The PDK used here is ASAP7 with modified .lib files: the timing, capacitance and power values were changed, while the .lef, .gds and wire RC files are unchanged. All results below are for the modified .lib, and differ from what the original PDK gives.

## src/rtl/gmii_rx_pkg.sv

```systemverilog
// Shared GMII receive definitions: FSM states, Ethernet CRC-32 constants and
// the byte-wide reflected CRC-32 update used by the RX and TX paths.
package gmii_rx_pkg;

   typedef enum logic [1:0] {
      ST_IDLE = 2'd0,
      ST_PRE  = 2'd1,
      ST_DATA = 2'd2,
      ST_DROP = 2'd3
   } state_e;

   localparam logic [31:0] CRC_POLY      = 32'hEDB88320;
   localparam logic [31:0] CRC_INIT      = 32'hFFFFFFFF;
   localparam logic [31:0] CRC_RESIDUE   = 32'hDEBB20E3;
   localparam logic [7:0]  PREAMBLE_BYTE = 8'h55;
   localparam logic [7:0]  SFD_BYTE      = 8'hD5;

   // Reflected CRC-32, data consumed LSB first.
   function automatic logic [31:0] crc32_d8(input logic [31:0] crc, input logic [7:0] data);
      logic [31:0] c;
      c = crc;
      for (int i = 0; i < 8; i++) begin
         if ((c[0] ^ data[i]) == 1'b1) begin
            c = (c >> 1) ^ CRC_POLY;
         end else begin
            c = c >> 1;
         end
      end
      return c;
   endfunction

endpackage

```

## src/rtl/eth_crc32_d8.sv

```systemverilog
// Combinational next-state of the Ethernet CRC-32 register for one byte.
module eth_crc32_d8
   import gmii_rx_pkg::*;
(
   input  logic [31:0] crc_in,
   input  logic [7:0]  data,
   output logic [31:0] crc_out
);

   assign crc_out = crc32_d8(crc_in, data);

endmodule

```

## src/rtl/gmii_rx_frame.sv

```systemverilog
// GMII receive front end: strips preamble/SFD, checks and removes the FCS, flags bad frames.
// Optional statistics counters are built when GMII_RX_STATS_EN is defined.
module gmii_rx_frame
   import gmii_rx_pkg::*;
#(
   parameter int MIN_FRAME = 64,
   parameter int MAX_FRAME = 1522
)
(
   input  logic        clk,
   input  logic        rst,
   input  logic        rx_dv,
   input  logic        rx_er,
   input  logic [7:0]  rx_d,
   output logic        m_valid,
   output logic [7:0]  m_data,
   output logic        m_sof,
   output logic        m_eof,
   output logic        m_err,
   output logic [11:0] m_len
`ifdef GMII_RX_STATS_EN
   ,
   output logic [31:0] stat_ok,
   output logic [31:0] stat_bad,
   output logic [31:0] stat_drop
`endif
);

   localparam logic [11:0] MIN_LEN = 12'(MIN_FRAME);
   localparam logic [11:0] MAX_LEN = 12'(MAX_FRAME);

   state_e          state_q, state_d;
   logic [31:0]     crc_q, crc_d, crc_next_s;
   logic [4:0][7:0] line_q, line_d;
   logic [2:0]      cnt_q, cnt_d;
   logic [11:0]     len_q, len_d;
   logic            err_q, err_d;
   logic            first_q, first_d;
   logic            m_valid_q, m_valid_d;
   logic [7:0]      m_data_q, m_data_d;
   logic            m_sof_q, m_sof_d;
   logic            m_eof_q, m_eof_d;
   logic            m_err_q, m_err_d;
   logic [11:0]     m_len_q, m_len_d;

   eth_crc32_d8 u_crc (
      .crc_in  (crc_q),
      .data    (rx_d),
      .crc_out (crc_next_s)
   );

   // Next-state: frame FSM, 5-byte FCS delay line (newest at [0], oldest at [4]) and output beat.
   always_comb begin
      state_d   = state_q;
      crc_d     = crc_q;
      line_d    = line_q;
      cnt_d     = cnt_q;
      len_d     = len_q;
      err_d     = err_q;
      first_d   = first_q;
      m_valid_d = 1'b0;
      m_data_d  = 8'h00;
      m_sof_d   = 1'b0;
      m_eof_d   = 1'b0;
      m_err_d   = 1'b0;
      m_len_d   = 12'd0;
      case (state_q)
         ST_IDLE: begin
            if (rx_dv) begin
               if (rx_d == PREAMBLE_BYTE) begin
                  state_d = ST_PRE;
               end else begin
                  state_d = ST_DROP;
               end
            end else begin
               state_d = ST_IDLE;
            end
         end
         ST_PRE: begin
            if (!rx_dv) begin
               state_d = ST_IDLE;
            end else if (rx_d == PREAMBLE_BYTE) begin
               state_d = ST_PRE;
            end else if (rx_d == SFD_BYTE) begin
               state_d = ST_DATA;
               crc_d   = CRC_INIT;
               cnt_d   = 3'd0;
               len_d   = 12'd0;
               err_d   = 1'b0;
               first_d = 1'b1;
            end else begin
               state_d = ST_DROP;
            end
         end
         ST_DATA: begin
            if (rx_dv) begin
               crc_d  = crc_next_s;
               line_d = {line_q[3:0], rx_d};
               err_d  = err_q | rx_er;
               if (len_q != 12'hFFF) begin
                  len_d = len_q + 12'd1;
               end else begin
                  len_d = len_q;
               end
               if (cnt_q == 3'd5) begin
                  m_valid_d = 1'b1;
                  m_data_d  = line_q[4];
                  m_sof_d   = first_q;
                  first_d   = 1'b0;
               end else begin
                  cnt_d = cnt_q + 3'd1;
               end
            end else begin
               // dv fell: the four youngest bytes are the FCS and are discarded.
               state_d = ST_IDLE;
               cnt_d   = 3'd0;
               if (cnt_q == 3'd5) begin
                  m_valid_d = 1'b1;
                  m_data_d  = line_q[4];
                  m_sof_d   = first_q;
                  m_eof_d   = 1'b1;
                  m_err_d   = err_q | rx_er | (crc_q != CRC_RESIDUE) |
                              (len_q < MIN_LEN) | (len_q > MAX_LEN);
                  m_len_d   = len_q - 12'd4;
               end else begin
                  m_valid_d = 1'b0;
               end
            end
         end
         ST_DROP: begin
            if (!rx_dv) begin
               state_d = ST_IDLE;
            end else begin
               state_d = ST_DROP;
            end
         end
         default: begin
            state_d = ST_IDLE;
         end
      endcase
   end

   // State and registered output beat.
   always_ff @(posedge clk or posedge rst) begin
      if (rst) begin
         state_q   <= ST_IDLE;
         crc_q     <= CRC_INIT;
         line_q    <= '0;
         cnt_q     <= 3'd0;
         len_q     <= 12'd0;
         err_q     <= 1'b0;
         first_q   <= 1'b0;
         m_valid_q <= 1'b0;
         m_data_q  <= 8'h00;
         m_sof_q   <= 1'b0;
         m_eof_q   <= 1'b0;
         m_err_q   <= 1'b0;
         m_len_q   <= 12'd0;
      end else begin
         state_q   <= state_d;
         crc_q     <= crc_d;
         line_q    <= line_d;
         cnt_q     <= cnt_d;
         len_q     <= len_d;
         err_q     <= err_d;
         first_q   <= first_d;
         m_valid_q <= m_valid_d;
         m_data_q  <= m_data_d;
         m_sof_q   <= m_sof_d;
         m_eof_q   <= m_eof_d;
         m_err_q   <= m_err_d;
         m_len_q   <= m_len_d;
      end
   end

   assign m_valid = m_valid_q;
   assign m_data  = m_data_q;
   assign m_sof   = m_sof_q;
   assign m_eof   = m_eof_q;
   assign m_err   = m_err_q;
   assign m_len   = m_len_q;

`ifdef GMII_RX_STATS_EN
   logic [31:0] stat_ok_q, stat_ok_d;
   logic [31:0] stat_bad_q, stat_bad_d;
   logic [31:0] stat_drop_q, stat_drop_d;
   logic        drop_evt_s;

   // A drop is any entry into DROP, or a frame that ended before the delay line filled.
   assign drop_evt_s = ((state_q != ST_DROP) && (state_d == ST_DROP)) ||
                       ((state_q == ST_DATA) && !rx_dv && (cnt_q != 3'd5));

   // Counter next-state; ok/bad counted the cycle after the eof beat.
   always_comb begin
      stat_ok_d   = stat_ok_q;
      stat_bad_d  = stat_bad_q;
      stat_drop_d = stat_drop_q;
      if (m_valid_q && m_eof_q) begin
         if (m_err_q) begin
            stat_bad_d = stat_bad_q + 32'd1;
         end else begin
            stat_ok_d = stat_ok_q + 32'd1;
         end
      end else begin
         stat_ok_d = stat_ok_q;
      end
      if (drop_evt_s) begin
         stat_drop_d = stat_drop_q + 32'd1;
      end else begin
         stat_drop_d = stat_drop_q;
      end
   end

   // Statistics counter registers.
   always_ff @(posedge clk or posedge rst) begin
      if (rst) begin
         stat_ok_q   <= 32'd0;
         stat_bad_q  <= 32'd0;
         stat_drop_q <= 32'd0;
      end else begin
         stat_ok_q   <= stat_ok_d;
         stat_bad_q  <= stat_bad_d;
         stat_drop_q <= stat_drop_d;
      end
   end

   assign stat_ok   = stat_ok_q;
   assign stat_bad  = stat_bad_q;
   assign stat_drop = stat_drop_q;
`endif

endmodule

```

## config.mk

```make
export PLATFORM = asap7
export DESIGN_NAME = gmii_rx_frame
export DESIGN_NICKNAME = d
export VERILOG_FILES = /design/src/rtl/gmii_rx_pkg.sv /design/src/rtl/eth_crc32_d8.sv /design/src/rtl/gmii_rx_frame.sv
export SDC_FILE = /design/constraint.sdc
export NUM_CORES = 1
export LEC_CHECK = 0
export ABC_CLOCK_PERIOD_IN_PS = 1360
export BUFFER_PORTS_ARGS = -buffer_cell BUFx2_ASAP7_75t_R
export CAP_MARGIN = 10
export CELL_PAD_IN_SITES_DETAIL_PLACEMENT = 0
export CELL_PAD_IN_SITES_GLOBAL_PLACEMENT = 1
export CORE_ASPECT_RATIO = 1.25
export CORE_MARGIN = 1
export CORE_UTILIZATION = 55
export CORNER = TC
export CTS_CLUSTER_SIZE = 20
export DETAILED_ROUTE_END_ITERATION = 7
export PLACE_DENSITY = 0.95
export SETUP_SLACK_MARGIN = 5.0
export SLEW_MARGIN = 25
export SYNTH_ARGS = -nofsm -noshare
export SYNTH_HDL_FRONTEND = slang
export SYNTH_SLANG_ARGS = --single-unit
export TC_NLDM_LIB_FILES = /design/modified/asap7sc7p5t_AO_RVT_TT_nldm_211120.lib /design/modified/asap7sc7p5t_INVBUF_RVT_TT_nldm_220122.lib /design/modified/asap7sc7p5t_OA_RVT_TT_nldm_211120.lib /design/modified/asap7sc7p5t_SIMPLE_RVT_TT_nldm_211120.lib /design/modified/asap7sc7p5t_SEQ_RVT_TT_nldm_220123.lib
```

## constraint.sdc

```tcl
# times in ps, capacitances in fF
create_clock -name clk -period 1360 [get_ports clk]
set_input_delay 68 -clock clk [delete_from_list [all_inputs] [get_ports clk]]
set_output_delay 68 -clock clk [all_outputs]
set_load 0.5 [all_outputs]
```

## asap7_excerpts/config.mk

```make
# Excerpt of asap7/config.mk
# The design's config.mk overrides what is set with ?=.
export DONT_USE_CELLS          = *x1p*_ASAP7* *xp*_ASAP7*
export DONT_USE_CELLS          += SDF* ICG*
export IO_PLACER_H             ?= M4
export IO_PLACER_V             ?= M5
export PLACE_DENSITY ?= 0.60
export MIN_ROUTING_LAYER       ?= M2
export MIN_CLK_ROUTING_LAYER   ?= M4
export MAX_ROUTING_LAYER       ?= M7
```

## asap7_excerpts/tech.lef

```lef
# Excerpt of asap7/lef/asap7_tech_1x_201209.lef
LAYER M2
  TYPE ROUTING ;
  DIRECTION HORIZONTAL ;
  WIDTH 0.018 ;
  PITCH 0.045 0.036 ;
END M2
LAYER M3
  TYPE ROUTING ;
  DIRECTION VERTICAL ;
  PITCH 0.036 ;
  WIDTH 0.018 ;
END M3
LAYER M4
  TYPE ROUTING ;
  DIRECTION HORIZONTAL ;
  PITCH 0.048 ;
  WIDTH 0.024 ;
END M4
LAYER M5
  TYPE ROUTING ;
  DIRECTION VERTICAL ;
  PITCH 0.048 ;
  WIDTH 0.024 ;
END M5
LAYER M6
  TYPE ROUTING ;
  DIRECTION HORIZONTAL ;
  PITCH 0.064 ;
  WIDTH 0.032 ;
END M6
LAYER M7
  TYPE ROUTING ;
  DIRECTION VERTICAL ;
  PITCH 0.064 ;
  WIDTH 0.032 ;
  TYPE ROUTING ;
  DIRECTION VERTICAL ;
END M7
# Excerpt of asap7/lef/asap7sc7p5t_28_R_1x_220121a.lef
SITE asap7sc7p5t
  CLASS CORE ;
  SIZE 0.054 BY 0.270 ;
END asap7sc7p5t
```

## asap7_excerpts/setRC.tcl

```tcl
# Excerpt of asap7/setRC.tcl
# kohm/um and fF/um, for estimates until the routed wires are extracted.
set_layer_rc -layer M2 -resistance 4.62311E-02 -capacitance 1.84542E-01
set_layer_rc -layer M3 -resistance 3.63251E-02 -capacitance 1.53955E-01
set_layer_rc -layer M4 -resistance 2.03083E-02 -capacitance 1.89434E-01
set_layer_rc -layer M5 -resistance 1.93005E-02 -capacitance 1.71593E-01
set_layer_rc -layer M6 -resistance 1.18619E-02 -capacitance 1.76146E-01
set_layer_rc -layer M7 -resistance 1.25311E-02 -capacitance 1.47030E-01
set_wire_rc -signal -resistance 3.23151E-02 -capacitance 1.73323E-01
set_wire_rc -clock -resistance 5.13971E-02 -capacitance 1.44549E-01
```

## asap7_excerpts/modified/cells.lib

```liberty
/* modified .lib (not the original values) */
/* An excerpt, not the whole library; the values are the modified ones that the flow read. Cells:
   for some kinds of gate, the type with the most total area after synthesis of the first run. It
   also covers part of the worst setup path after layout of the first run. Some of that path's arcs
   have their delay table, with only the index points near the path's slews and loads. Further
   tables are examples, with their first few index points only. Units and nominal conditions, the
   same in each file, are given once. Everything else is left out. */
/* /design/modified/asap7sc7p5t_AO_RVT_TT_nldm_211120.lib (modified) */
library (asap7sc7p5t_AO_RVT_TT_nldm_211120) {
  delay_model : table_lookup;
  capacitive_load_unit (1,ff);
  leakage_power_unit : "1pW";
  time_unit : "1ps";
  voltage_unit : "1V";
  nom_voltage : 0.7;
  lu_table_template (delay_template_7x7_x1) {
    variable_1 : input_net_transition;
    variable_2 : total_output_net_capacitance;
  }
  power_lut_template (power_template_7x7_x1) {
    variable_1 : input_transition_time;
    variable_2 : total_output_net_capacitance;
  }
  cell (AO21x2_ASAP7_75t_R) {
    area : 0.10206;
    pin (Y) {
      direction : output;
      function : "(A1 * A2) + (B)";
      max_capacitance : 92.16;
      timing () {
        related_pin : "A2";
        timing_sense : positive_unate;
        timing_type : combinational;
        cell_rise (delay_template_7x7_x1) {
          index_1 ("20, 40, 80");
          index_2 ("1.44, 2.88");
          values ( \
            "25.8698, 29.733", \
            "31.4387, 35.297", \
            "38.7651, 42.6926" \
          );
        }
      }
    }
    pin (A1) {
      direction : input;
      capacitance : 0.762184;
    }
    pin (A2) {
      direction : input;
      capacitance : 0.783366;
    }
    pin (B) {
      direction : input;
      capacitance : 0.784251;
    }
  }
  cell (AOI21x1_ASAP7_75t_R) {
    area : 0.11664;
    leakage_power () {
      value : 76.1754;
    }
    pin (Y) {
      direction : output;
      function : "(!A1 * !B) + (!A2 * !B)";
      max_capacitance : 23.04;
      internal_power () {
        related_pin : "B";
        when : "(!A1 * !A2)";
        rise_power (power_template_7x7_x1) {
          index_1 ("5, 10, 20");
          index_2 ("0.36, 0.72, 1.44");
          values ( \
            "0.35512, 0.360646, 0.367388", \
            "0.347077, 0.353949, 0.360167", \
            "0.34671, 0.346625, 0.348782" \
          );
        }
      }
    }
    pin (A1) {
      direction : input;
      capacitance : 1.52415;
    }
    pin (A2) {
      direction : input;
      capacitance : 1.31971;
    }
    pin (B) {
      direction : input;
      capacitance : 1.55409;
    }
  }
}
/* /design/modified/asap7sc7p5t_INVBUF_RVT_TT_nldm_220122.lib (modified) */
library (asap7sc7p5t_INVBUF_RVT_TT_nldm_211120) {
  lu_table_template (delay_template_7x7_x1) {
    variable_1 : input_net_transition;
    variable_2 : total_output_net_capacitance;
  }
  cell (BUFx2_ASAP7_75t_R) {
    area : 0.0729;
    leakage_power () {
      value : 115.962;
    }
    pin (Y) {
      direction : output;
      function : "A";
      max_capacitance : 92.16;
    }
    pin (A) {
      direction : input;
      capacitance : 0.534279;
    }
  }
  cell (BUFx3_ASAP7_75t_R) {
    area : 0.08748;
    pin (Y) {
      direction : output;
      function : "A";
      max_capacitance : 92.16;
      timing () {
        related_pin : "A";
        timing_sense : positive_unate;
        timing_type : combinational;
        cell_rise (delay_template_7x7_x1) {
          index_1 ("5, 10, 20");
          index_2 ("23.04, 46.08, 92.16");
          values ( \
            "46.5691, 78.0045, 140.786", \
            "48.3771, 79.8324, 142.616", \
            "51.6321, 83.0908, 145.868" \
          );
        }
      }
    }
    pin (A) {
      direction : input;
      capacitance : 0.62959;
    }
  }
  cell (INVx1_ASAP7_75t_R) {
    area : 0.04374;
    leakage_power () {
      value : 47.0661;
    }
    pin (Y) {
      direction : output;
      function : "!A";
      max_capacitance : 46.08;
      timing () {
        related_pin : "A";
        timing_sense : negative_unate;
        timing_type : combinational;
        cell_rise (delay_template_7x7_x1) {
          index_1 ("20, 40");
          index_2 ("2.88, 5.76");
          values ( \
            "17.1433, 26.2906", \
            "22.8712, 32.3691" \
          );
        }
      }
    }
    pin (A) {
      direction : input;
      capacitance : 0.638526;
    }
  }
}
/* /design/modified/asap7sc7p5t_OA_RVT_TT_nldm_211120.lib (modified) */
library (asap7sc7p5t_OA_RVT_TT_nldm_211120) {
  lu_table_template (delay_template_7x7_x1) {
    variable_1 : input_net_transition;
    variable_2 : total_output_net_capacitance;
  }
  cell (OA21x2_ASAP7_75t_R) {
    area : 0.10206;
    leakage_power () {
      value : 204.495;
    }
    pin (Y) {
      direction : output;
      function : "(A1 * B) + (A2 * B)";
      max_capacitance : 92.16;
      timing () {
        related_pin : "A1";
        timing_sense : positive_unate;
        timing_type : combinational;
        cell_rise (delay_template_7x7_x1) {
          index_1 ("5, 10, 20");
          index_2 ("1.44, 2.88");
          values ( \
            "13.252, 15.569", \
            "14.2075, 16.5229", \
            "16.2873, 18.5675" \
          );
        }
      }
    }
    pin (A1) {
      direction : input;
      capacitance : 0.532497;
    }
    pin (A2) {
      direction : input;
      capacitance : 0.561495;
    }
    pin (B) {
      direction : input;
      capacitance : 0.549748;
    }
  }
}
/* /design/modified/asap7sc7p5t_SIMPLE_RVT_TT_nldm_211120.lib (modified) */
library (asap7sc7p5t_SIMPLE_RVT_TT_nldm_211120) {
  lu_table_template (delay_template_7x7_x1) {
    variable_1 : input_net_transition;
    variable_2 : total_output_net_capacitance;
  }
  power_lut_template (power_template_7x7_x1) {
    variable_1 : input_transition_time;
    variable_2 : total_output_net_capacitance;
  }
  cell (AND2x2_ASAP7_75t_R) {
    area : 0.08748;
    leakage_power () {
      value : 187.233;
    }
    pin (Y) {
      direction : output;
      function : "(A * B)";
      max_capacitance : 92.16;
      timing () {
        related_pin : "A";
        timing_sense : positive_unate;
        timing_type : combinational;
        cell_rise (delay_template_7x7_x1) {
          index_1 ("5, 10, 20");
          index_2 ("1.44, 2.88");
          values ( \
            "11.773, 13.9439", \
            "12.5068, 14.6712", \
            "13.9055, 16.0661" \
          );
        }
      }
    }
    pin (A) {
      direction : input;
      capacitance : 0.488159;
    }
    pin (B) {
      direction : input;
      capacitance : 0.531585;
    }
  }
  cell (NAND2x1_ASAP7_75t_R) {
    area : 0.08748;
    leakage_power () {
      value : 72.9884;
    }
    pin (Y) {
      direction : output;
      function : "(!A) + (!B)";
      max_capacitance : 46.08;
      timing () {
        related_pin : "A";
        timing_sense : negative_unate;
        timing_type : combinational;
        cell_rise (delay_template_7x7_x1) {
          index_1 ("5, 10, 20");
          index_2 ("0.72, 1.44, 2.88");
          values ( \
            "6.33003, 8.13819, 11.6649", \
            "7.37642, 9.24394, 12.7589", \
            "9.60793, 11.4402, 14.9987" \
          );
        }
      }
    }
    pin (A) {
      direction : input;
      capacitance : 1.22783;
    }
    pin (B) {
      direction : input;
      capacitance : 1.22801;
    }
  }
  cell (NOR2x1_ASAP7_75t_R) {
    area : 0.08748;
    leakage_power () {
      value : 102.578;
    }
    pin (Y) {
      direction : output;
      function : "(!A * !B)";
      max_capacitance : 46.08;
      timing () {
        related_pin : "A";
        timing_sense : negative_unate;
        timing_type : combinational;
        cell_fall (delay_template_7x7_x1) {
          index_1 ("80, 160, 320");
          index_2 ("1.44, 2.88, 5.76");
          values ( \
            "30.2908, 38.9324, 52.358", \
            "41.044, 52.8023, 71.1795", \
            "56.0022, 71.7346, 96.6832" \
          );
        }
      }
    }
    pin (A) {
      direction : input;
      capacitance : 1.05143;
    }
    pin (B) {
      direction : input;
      capacitance : 1.06804;
    }
  }
  cell (OR4x1_ASAP7_75t_R) {
    area : 0.10206;
    leakage_power () {
      value : 78.1677;
    }
    pin (Y) {
      direction : output;
      function : "(A) + (B) + (C) + (D)";
      max_capacitance : 46.08;
    }
    pin (A) {
      direction : input;
      capacitance : 0.685601;
    }
    pin (B) {
      direction : input;
      capacitance : 0.634633;
    }
    pin (C) {
      direction : input;
      capacitance : 0.629944;
    }
    pin (D) {
      direction : input;
      capacitance : 0.652317;
    }
  }
  cell (OR5x1_ASAP7_75t_R) {
    area : 0.11664;
    pin (Y) {
      direction : output;
      function : "(A) + (B) + (C) + (D) + (E)";
      max_capacitance : 46.08;
      timing () {
        related_pin : "B";
        timing_sense : positive_unate;
        timing_type : combinational;
        cell_rise (delay_template_7x7_x1) {
          index_1 ("20, 40, 80");
          index_2 ("2.88, 5.76");
          values ( \
            "34.1904, 46.6245", \
            "40.242, 52.7254", \
            "48.2964, 60.8808" \
          );
        }
      }
    }
    pin (A) {
      direction : input;
      capacitance : 0.59416;
    }
    pin (B) {
      direction : input;
      capacitance : 0.540117;
    }
    pin (C) {
      direction : input;
      capacitance : 0.538207;
    }
    pin (D) {
      direction : input;
      capacitance : 0.538931;
    }
    pin (E) {
      direction : input;
      capacitance : 0.581836;
    }
  }
  cell (TIEHIx1_ASAP7_75t_R) {
    area : 0.04374;
    leakage_power () {
      value : 0.517331;
    }
    pin (H) {
      direction : output;
      function : "1";
    }
  }
  cell (XNOR2x2_ASAP7_75t_R) {
    area : 0.16038;
    leakage_power () {
      value : 153.749;
    }
    pin (Y) {
      direction : output;
      function : "(A * B) + (!A * !B)";
      max_capacitance : 92.16;
      timing () {
        related_pin : "A";
        timing_sense : positive_unate;
        timing_type : combinational;
        when : "B";
        cell_rise (delay_template_7x7_x1) {
          index_1 ("5, 10");
          index_2 ("1.44, 2.88");
          values ( \
            "13.183, 15.4078", \
            "13.8781, 16.1026" \
          );
        }
      }
      internal_power () {
        related_pin : "B";
        when : "!A";
        rise_power (power_template_7x7_x1) {
          index_1 ("5, 10, 20");
          index_2 ("1.44, 2.88");
          values ( \
            "0.53866, 0.547282", \
            "0.534305, 0.54257", \
            "0.527892, 0.536157" \
          );
        }
      }
    }
    pin (A) {
      direction : input;
      capacitance : 1.07965;
    }
    pin (B) {
      direction : input;
      capacitance : 1.04379;
    }
  }
}
/* /design/modified/asap7sc7p5t_SEQ_RVT_TT_nldm_220123.lib (modified) */
library (asap7sc7p5t_SEQ_RVT_TT_nldm_220123) {
  lu_table_template (delay_template_7x7) {
    variable_1 : input_net_transition;
    variable_2 : total_output_net_capacitance;
  }
  power_lut_template (passive_power_template_7x1) {
    variable_1 : input_transition_time;
  }
  cell (DFFASRHQNx1_ASAP7_75t_R) {
    area : 0.37908;
    leakage_power () {
      value : 219.302;
    }
    pin (QN) {
      direction : output;
      function : "IQN";
      max_capacitance : 46.08;
      timing () {
        related_pin : "CLK";
        timing_sense : non_unate;
        timing_type : rising_edge;
        cell_fall (delay_template_7x7) {
          index_1 ("10, 20");
          index_2 ("0.72, 1.44, 2.88");
          values ( \
            "58.35, 64.6465, 74.461", \
            "61.976, 68.2743, 78.0907" \
          );
        }
      }
    }
    pin (CLK) {
      direction : input;
      capacitance : 0.50456;
      internal_power () {
        when : "(!D * !RESETN * !SETN * !QN)";
        rise_power (passive_power_template_7x1) {
          index_1 ("5, 10");
          values ( \
            "0.499316, 0.493882" \
          );
        }
      }
    }
    pin (D) {
      direction : input;
      capacitance : 0.61223;
    }
    pin (RESETN) {
      direction : input;
      capacitance : 0.806371;
    }
    pin (SETN) {
      direction : input;
      capacitance : 1.1766;
    }
    ff (IQN,IQNN) {
      clear : "!SETN";
      clocked_on : "CLK";
      next_state : "!D";
      preset : "!RESETN";
    }
  }
}
```

# results with the modified .lib
=== The excerpt's cells in the synthesized netlist of the first run ===
{| class="wikitable"
|+ Instances and area
! library cell !! number !! area of all instances (sq um)
|-
| DFFASRHQNx1 || 115 || 43.594
|-
| XNOR2x2 || 61 || 9.783
|-
| AOI21x1 || 40 || 4.666
|-
| AND2x2 || 43 || 3.762
|-
| INVx1 || 54 || 2.362
|-
| OA21x2 || 16 || 1.633
|-
| BUFx2 || 22 || 1.604
|-
| NOR2x1 || 18 || 1.575
|-
| OR4x1 || 14 || 1.429
|-
| NAND2x1 || 13 || 1.137
|-
| BUFx3 || 4 || 0.350
|-
| OR5x1 || 3 || 0.350
|-
| AO21x2 || 2 || 0.204
|-
| TIEHIx1 || 1 || 0.044
|-
| other types (17) || 116 || 13.938
|-
| all cells || 522 || 86.430
|}

=== Cell delays on the worst setup path of the routed design of the first run ===
With extracted wires. A load is pins plus wire; the timer also models wire resistance, so a delay can differ from the table's value at that load.

* Path kind: flip-flop to flip-flop
* Clock arrival at the launching flip-flop: 84.1 ps

{| class="wikitable"
|+ Arcs
! library cell !! timing arc !! edges !! input wire delay (ps) !! input transition (ps) !! fanout !! output load (fF) !! cell delay (ps) !! output arrival (ps)
|-
| DFFASRHQNx1 || CLK->QN || rise->fall || 0.0 || 14.5 || 3 || 2.09 || 70.6 || 154.7
|-
| INVx1 || A->Y || fall->rise || 0.2 || 35.7 || 6 || 5.01 || 28.4 || 183.4
|-
| OR5x1 || B->Y || rise->rise || 0.3 || 41.6 || 4 || 4.21 || 46.1 || 229.7
|-
| AO21x2 || A2->Y || rise->rise || 0.2 || 46.2 || 1 || 0.66 || 30.5 || 260.4
|-
| BUFx3 || A->Y || rise->rise || 0.0 || 9.9 || 33 || 57.43 || 89.4 || 349.9
|-
| NOR2x1 || A->Y || rise->fall || 10.9 || 194.9 || 1 || 1.54 || 45.1 || 405.9
|-
| AOI22x1 || B1->Y || fall->rise || 0.1 || 48.2 || 1 || 0.73 || 22.9 || 428.9
|}

* Data arrival time: 428.9 ps
* Data required time: 1415.1 ps
* Path slack: 986.2 ps

# results with the modified .lib
==> impl_results.md, run 1 <==
- Worst Hold Class: in -> reg
- Post-layout util: between 60% and 70%
- PortBufs: 35
- Hold path cells: 2
- Fin crit share: 27.48%
- 1st-pass router iterations: 4
- CP Max Fanout: 33
- Crit path largest cell delay: roughly 89 ps
- Largest net degree at the start of global routing: 74
- Vias in the first global route: between 4000 and 5000
- Setup TNS: 0 ps
- Startpoint types: flip-flop
- Worst r2r path cells: 6
- End of the worst hold path: line_q[7]
- Cell variety after synth: 31
- Final Hold Fails: 0
- Status: completed
- Synth Instances: approximately 520
- Warnings from Yosys: 1
- Final HPWL from detailed placement: around 1000 um
- Std cell rows: a little over 50
- IO Pins: 36
- Synth Register Bits: between 100 and 150
- Pwr Total: between 600 and 700 uW
- Max Cap Violations: 0
- Final non-filler cell area: about 100 um2
- R2R setup slack: 986 ps
- Most frequent cells in the layout: DFFASRHQNx1 (115), TIEHIx1 (115), XNOR2x2 (61)
- Drt total wl: around 1.4 mm
- WP data arrival: 429 ps
- Min-delay src: rx_d[7]
- TritonCTS Sinks: about 120
- Least-Margin Pin Slew: approximately 220 ps
- Pwr Density: 6464 nW/um2
- Crit. End Element: flip-flop
- Reg2reg end: crc_q[30]
- RSZ-0062 raised after global routing: no
- Grt ovf: 0
- H-tree Lvls: 4
- Via count: slightly above 5000
- Critical path, cell by cell: INVx1 -> OR5x1 -> AO21x2 -> BUFx3 -> NOR2x1 -> AOI22x1
- Share of cells above drive strength 1: about a third
- Vias per std cell: between 6 and 7
- Final min period: around 370 ps
- Layout area overhead: 16.28%
- Gpl congestion: 0.5415
- Die Wd: about 13 um
- Final setup viols: 0
- Syn Std Cell Area: between 80 and 90 um2
- Die height: between 15 and 20 um
- CTS tree: built
- Clk slew on worst S/H paths: approximately 15 ps
- Placed cell areas: roughly 95 um2
- Die Area: around 210 um2
- DRC: 0
- Rel. slew slack: a little under a third
- CORE AREA: between 150 and 200 um2
- Fillers: about 740
- Slew Limit Fails: 0
- Synth Area per Inst: 0.1656 um2
- Number of inserted diodes: 0
- Tot GR Track Use: just over 8%
- Initial Utilization: 56.15%
- 1st-iter DRT viols: 160
- Seq/Total Area, Yosys: between 50% and 60%
- Type of the worst setup path: reg -> reg
- CTS max path bufs: 2
- Root buffer cell: BUFx4
- Layout Skew: roughly 5.4 ps
- VDD IR max: approximately 3000 uV
- Worst path slowest cell: BUFx3
- Global-route wire length before repair: 2.329 mm
- Reg-to-Reg Start: state_q[1]
- Final nets: between 600 and 700
- Final ANT Viol Nets: 0
- Post-DR wirelength/cell: approximately 1.7 um
- Pleak: between 50 and 60 nW
- Fin Hold WS: 5.905 ps
- CTS buffer count: 17
- Fmax: 2.675 GHz
- CP required: 1415 ps
- Worst-Skew Late Latency: around 85 ps
## state kept, by name (all words and copies together), names as in the netlist
signal   count
err_q        1
m_err        1
m_len       12
crc_q       32
line_q      40
m_data       8
m_eof        1
len_q       12
first_q      1
cnt_q        3
m_sof        1
state_q      2
m_valid      1
## synth_stat cells
| cell | n | share of area, % |
|---|---|---|
| AO32x1 | 4 | 0.54 |
| NAND2x1 | 13 | 1.3 |
| OA21x2 | 16 | 1.9 |
| OR3x1 | 7 | 0.71 |
| INVx1 | 54 | 2.7 |
| AND5x1 | 6 | 0.81 |
| BUFx2 | 22 | 1.9 |
| NOR3x1 | 1 | 0.19 |
| INVx2 | 2 | 0.13 |
| AOI21x1 | 40 | 5.4 |
| AO21x1 | 13 | 1.3 |
| AND2x2 | 43 | 4.4 |
| OR2x2 | 2 | 0.20 |
| AND3x1 | 21 | 2.1 |
| NOR2x1 | 18 | 1.8 |
| OA211x2 | 3 | 0.40 |
| AO21x2 | 2 | 0.24 |
| OA31x2 | 1 | 0.25 |
| OR5x1 | 3 | 0.40 |
| AO31x2 | 1 | 0.27 |
| DFFASRHQNx1 | 115 | 50 |
| XNOR2x2 | 61 | 11 |
| BUFx6f | 4 | 0.67 |
| OAI21x1 | 3 | 0.40 |
| AOI22x1 | 29 | 4.9 |
| XOR2x2 | 14 | 2.6 |
| BUFx3 | 4 | 0.40 |
| OR4x1 | 14 | 1.7 |
| AND4x2 | 1 | 0.13 |
| TIEHIx1 | 1 | 0.051 |
| AND4x1 | 4 | 0.47 |
## timing repair
action	4_1_cts	5_1_grt
hold buffers	0	6
gates resized for setup	0	0
endpoints found under the setup margin	0	0
setup buffers	0	0
endpoints found under the hold margin	0	6
## layer usage
metal / share of wire, % / track usage [%] / wire, um
M6: 0 / 0 / 0
M7: 0 / 0 / 0
M3: 54 / 17.11 / 749
M4: 8.0 / 2.457 / 110
M2: 36 / 18.94 / 490
M5: 2.0 / 2.159 / 27
## report_power, final
group,internal [mW],total (mW),switching (mW)
sequential,0.222,0.253,0.0309
combinational,0.173,0.288,0.114
clock,0.0633,0.109,0.0460
## cell families after synthesis
kind of cell	count (synthesis)	synth area share, %
and+or+nand+nor	133	14.19
DFF	115	50.44
AOI/OAI and AO/OA	112	15.60
buffers and inverters	86	5.803
xor gates and xnor gates	75	13.92
other	1	0.05061
## final cells by class
class	count	area (um2)	share of cell area [%]
multi-input combinational	320	37.79	37.60
inverter	56	2.508	2.495
tap	102	2.974	2.960
sequential	115	43.59	43.38
timing repair buffer	47	3.980	3.961
tie	115	5.030	5.005
clock inverter	13	1.021	1.016
clock buffer	19	3.601	3.583
## worst max-delay path, delay by kind of cell (launching register included)
family                 cells  cell delay [ps]
and+or+nand+nor            2               91
DFF                        1               71
buffers and inverters      2              118
AOI/OAI and AO/OA          2               53
## stage by stage
step,instances,worst slack [ps]
finish,787,986.2
global route,787,977.0
CTS,779,989.6
detailed placement,747,963.4
global placement,747,969.6
floorplan,636,850.6
## worst max path at each step
stage	startpoint	to	slack (ps)	cells after the start
6_report	state_q[1]	crc_q[30]	986	6
5_1_grt	state_q[1]	cnt_q[1]	977	7
4_1_cts	state_q[1]	cnt_q[1]	990	7
3_5_place_dp	rx_d[0]	crc_q[30]	963	8
3_3_place_gp	rx_d[0]	crc_q[30]	970	8
2_1_floorplan	rst	crc_q[0]	851	1
No activity file was read; power rests on OpenSTA's default activity.
==> inputs of run 2 (changes only) <==
ABC_CLOCK_PERIOD_IN_PS = 370   (was 1360)
CORE_UTILIZATION = 51   (was 55)
PLACE_DENSITY = 0.91   (was 0.95)
clock period = 370 ps   (was 1360 ps; I/O delays follow)
# results with the modified .lib
==> run 2 against run 1 <==
Global-route usage increased by 0.061 points. Highest routed layer unchanged. Non-clock buffer count grew 39. Critical path depth did not move. Largest power group unchanged. Setup slack lost 940 ps. Total power rose to 3.7 times the previous value. Largest cell class unchanged.
==> impl_results.md, run 2 (synthesized netlist as in run 1, its figures left out) <==
- Final HPWL from detailed placement: 1.050 mm (+7.8%)
- Largest register FFs: 40 (unchanged)
- Final ANT Viol Nets: 0 (unchanged)
- CTS tree: built
- P_int: 1.693 mW (+270%)
- Number of inserted diodes: 0 (unchanged)
- Root buffer cell: BUFx4
- Clock Power Share: 16.2% (-0.6 points)
- Post-DR wirelength/cell: 1.761 um (+0.67%)
- Pwr Density: 23180 nW/um2 (+260%)
- Least-Margin Pin Slew: 173.0 ps (-49.60 ps)
- Tot GR Track Use: 8.363% (+0.061 points)
- Worst path bufs/invs: 0 (-2)
- Rel. slew slack: 45.95% (+16 points)
- Critical Path Most Common Cell: AO21x2
- RSZ-0062 raised after global routing: no
- Post-layout util: 62.26% (-3.0 points)
- WP data arrival: 392 ps (-37 ps)
- Most frequent cells in the layout: DFFASRHQNx1 (115), TIEHIx1 (115), BUFx2 (72)
- Worst path slowest cell: DFFASRHQNx1
- CORE AREA: 166.1 um2 (+7.9%)
- Initial Utilization: 52.02% (-4.1 points)
- Layout area overhead: 19.69%
- Startpoint types: flip-flop
- Fin Hold WS: 2.351 ps (-3.554 ps)
- Status: completed
- Die height: 16.55 um (+3.4%)
- Global-route wire length before repair: 2.433 mm (+4.5%)
- Gpl congestion: 0.5442 (+0.50%)
- Largest regs: line_q (40), crc_q (32)
- Setup TNS: 0 ps (unchanged)
- Crit path largest cell delay: 84 ps (-5 ps)
- VDD IR max: 9952 uV (+230%)
- Psw: 704.4 uW (+270%)
- Final nets: 723 (+5.7%)
- CTS max path bufs: 2 (unchanged)
- Reg-to-Reg Start: len_q[1]
- Via count: 5346 (+4.2%)
- PortBufs: 35 (unchanged)
- Die Wd: 13.64 um (+3.3%)
- Die Area: 225.8 um2 (+6.7%)
- Slew Limit Fails: 0 (unchanged)
- Vias in the first global route: 5048 (+4.9%)
- Reg power frac: 38.4% (-0.5 points)
- Worst-Skew Late Latency: 86 ps (about the same)
- CP top delay family: simple AND/OR/NAND/NOR gates
- Critical path, cell by cell: OR4x1 -> NOR2x1 -> AO21x1 -> AO21x2 -> OR3x1 -> AO21x2
- 1st-pass router iterations: 4 (unchanged)
- IO Pins: 36 (unchanged)
- Pwr Total: 2.398 mW (+270%)
- Grt ovf: 0 (unchanged)
- CTS buffer count: 17 (unchanged)
- Fin crit share: 88.68% (+61 points)
- 1st-iter DRT viols: 106 (-34%)
- Worst Hold Class: in -> async
- Final setup viols: 0 (unchanged)
- Clk slew on worst S/H paths: 15 ps (about the same)
- Final Hold Fails: 0 (unchanged)
- Final min period: 328.1 ps (-45.68 ps)
- Drt total wl: 1.462 mm (+6.2%)
- Type of the worst setup path: reg -> reg
- Crit path launch: len_q[1]
- Vias per std cell: 6.441 (-1.2%)
- Logic gate share of total power: 45.3% (+1.0 points)
- Top reg by flops: line_q
- Fmax: 3.048 GHz (+14%)
- H-tree Lvls: 4 (unchanged)
- Layout Skew: 6.378 ps (+0.9956 ps)
- Largest net degree at the start of global routing: 68 (-8.1%)
- Std cell rows: 53 (+3.9%)
- Pleak: 59.91 nW (+4.9%)
- TritonCTS Sinks: 115 (unchanged)
- Switching fraction of total power: 29.38% (-0.057 points)
- CP required: 434 ps (-982 ps)
- CP Max Fanout: 12 (-64%)
- Crit. End Element: flip-flop
- Max Cap Violations: 0 (unchanged)
- DRC: 0 (unchanged)
- Share of cells above drive strength 1: 36.74% (+3.6 points)
run 2: cell types whose count changed in the layout (fill, tap and decap cells not counted), moves of 2 or more:
| cell | delta |
|---|---|
| BUFx16f | -2 |
| BUFx2 | +31 |
| BUFx3 | +8 |
| BUFx6f | +5 |
| INVx2 | +2 |
| INVx4 | -4 |
run 2: per-stage QoR:
stage	setup WS, ps	instances	area, um2
floorplan	54.69	636	91.43
global placement	53.06	765	96.55
detailed placement	53.07	765	96.55
CTS	46.77	830	103.4
global route	33.19	830	103.4
finish	41.89	830	103.4
run 2: cell type report:
type / count / area (um2)
tie: 115 / 5.030
clock buffer: 22 / 3.776
sequential: 115 / 43.59
tap: 106 / 3.091
fill: 777 / 62.69
clock inverter: 10 / 0.7144
timing repair buffer: 86 / 6.940
inverter: 56 / 2.508
multi-input combinational: 320 / 37.79
run 2: what timing repair did:
| item | 4_1_cts | 5_1_grt |
|---|---|---|
| hold endpoints to repair | 88 | 0 |
| gates resized for setup | 0 | 0 |
| setup buffers | 0 | 0 |
| hold buffers | 33 | 0 |
run 2: worst paths after layout:
check                             endpoint  slack [ps]  depth (start not counted)
worst max-delay path              len_q[6]          42                          6
worst min-delay path             line_q[3]           2                          4
worst max register to register    len_q[6]          42                          6
worst min register to register  line_q[28]          64                          1
max in group asynchronous       line_q[10]         229                          5
min in group clk                 crc_q[10]           4                          5
run 2: metal layers:
| metal | up-vias | share of wire [%] | wire length (um) | GRT usage [%] |
|---|---|---|---|---|
| M7 | - | 0 | 0 | 0 |
| M6 | 0 | 0 | 0 | 0 |
| M5 | 0 | 1.6 | 24 | 1.954 |
| M4 | 34 | 8.6 | 126 | 2.410 |
| M3 | 289 | 55 | 801 | 17.81 |
| M2 | 3022 | 35 | 510 | 18.68 |
| M1 | 2001 | - | - | - |
run 2: tightest hold or removal path, cell delays in order:
cell,delay (ps)
BUFx2,15
BUFx2,18
BUFx2,20
INVx3,42
run 2: power groups by stage:
stage | Clock [mW] | Combinational, mW | Sequential (mW)
final | 0.389 | 1.09 | 0.921
after global routing | 0.405 | 1.12 | 0.926
after CTS | 0.393 | 1.08 | 0.921
after detailed placement | 0 | 1.07 | 0.934
after global placement | 0 | 1.06 | 0.931
after floorplan | 0 | 1.00 | 0.918
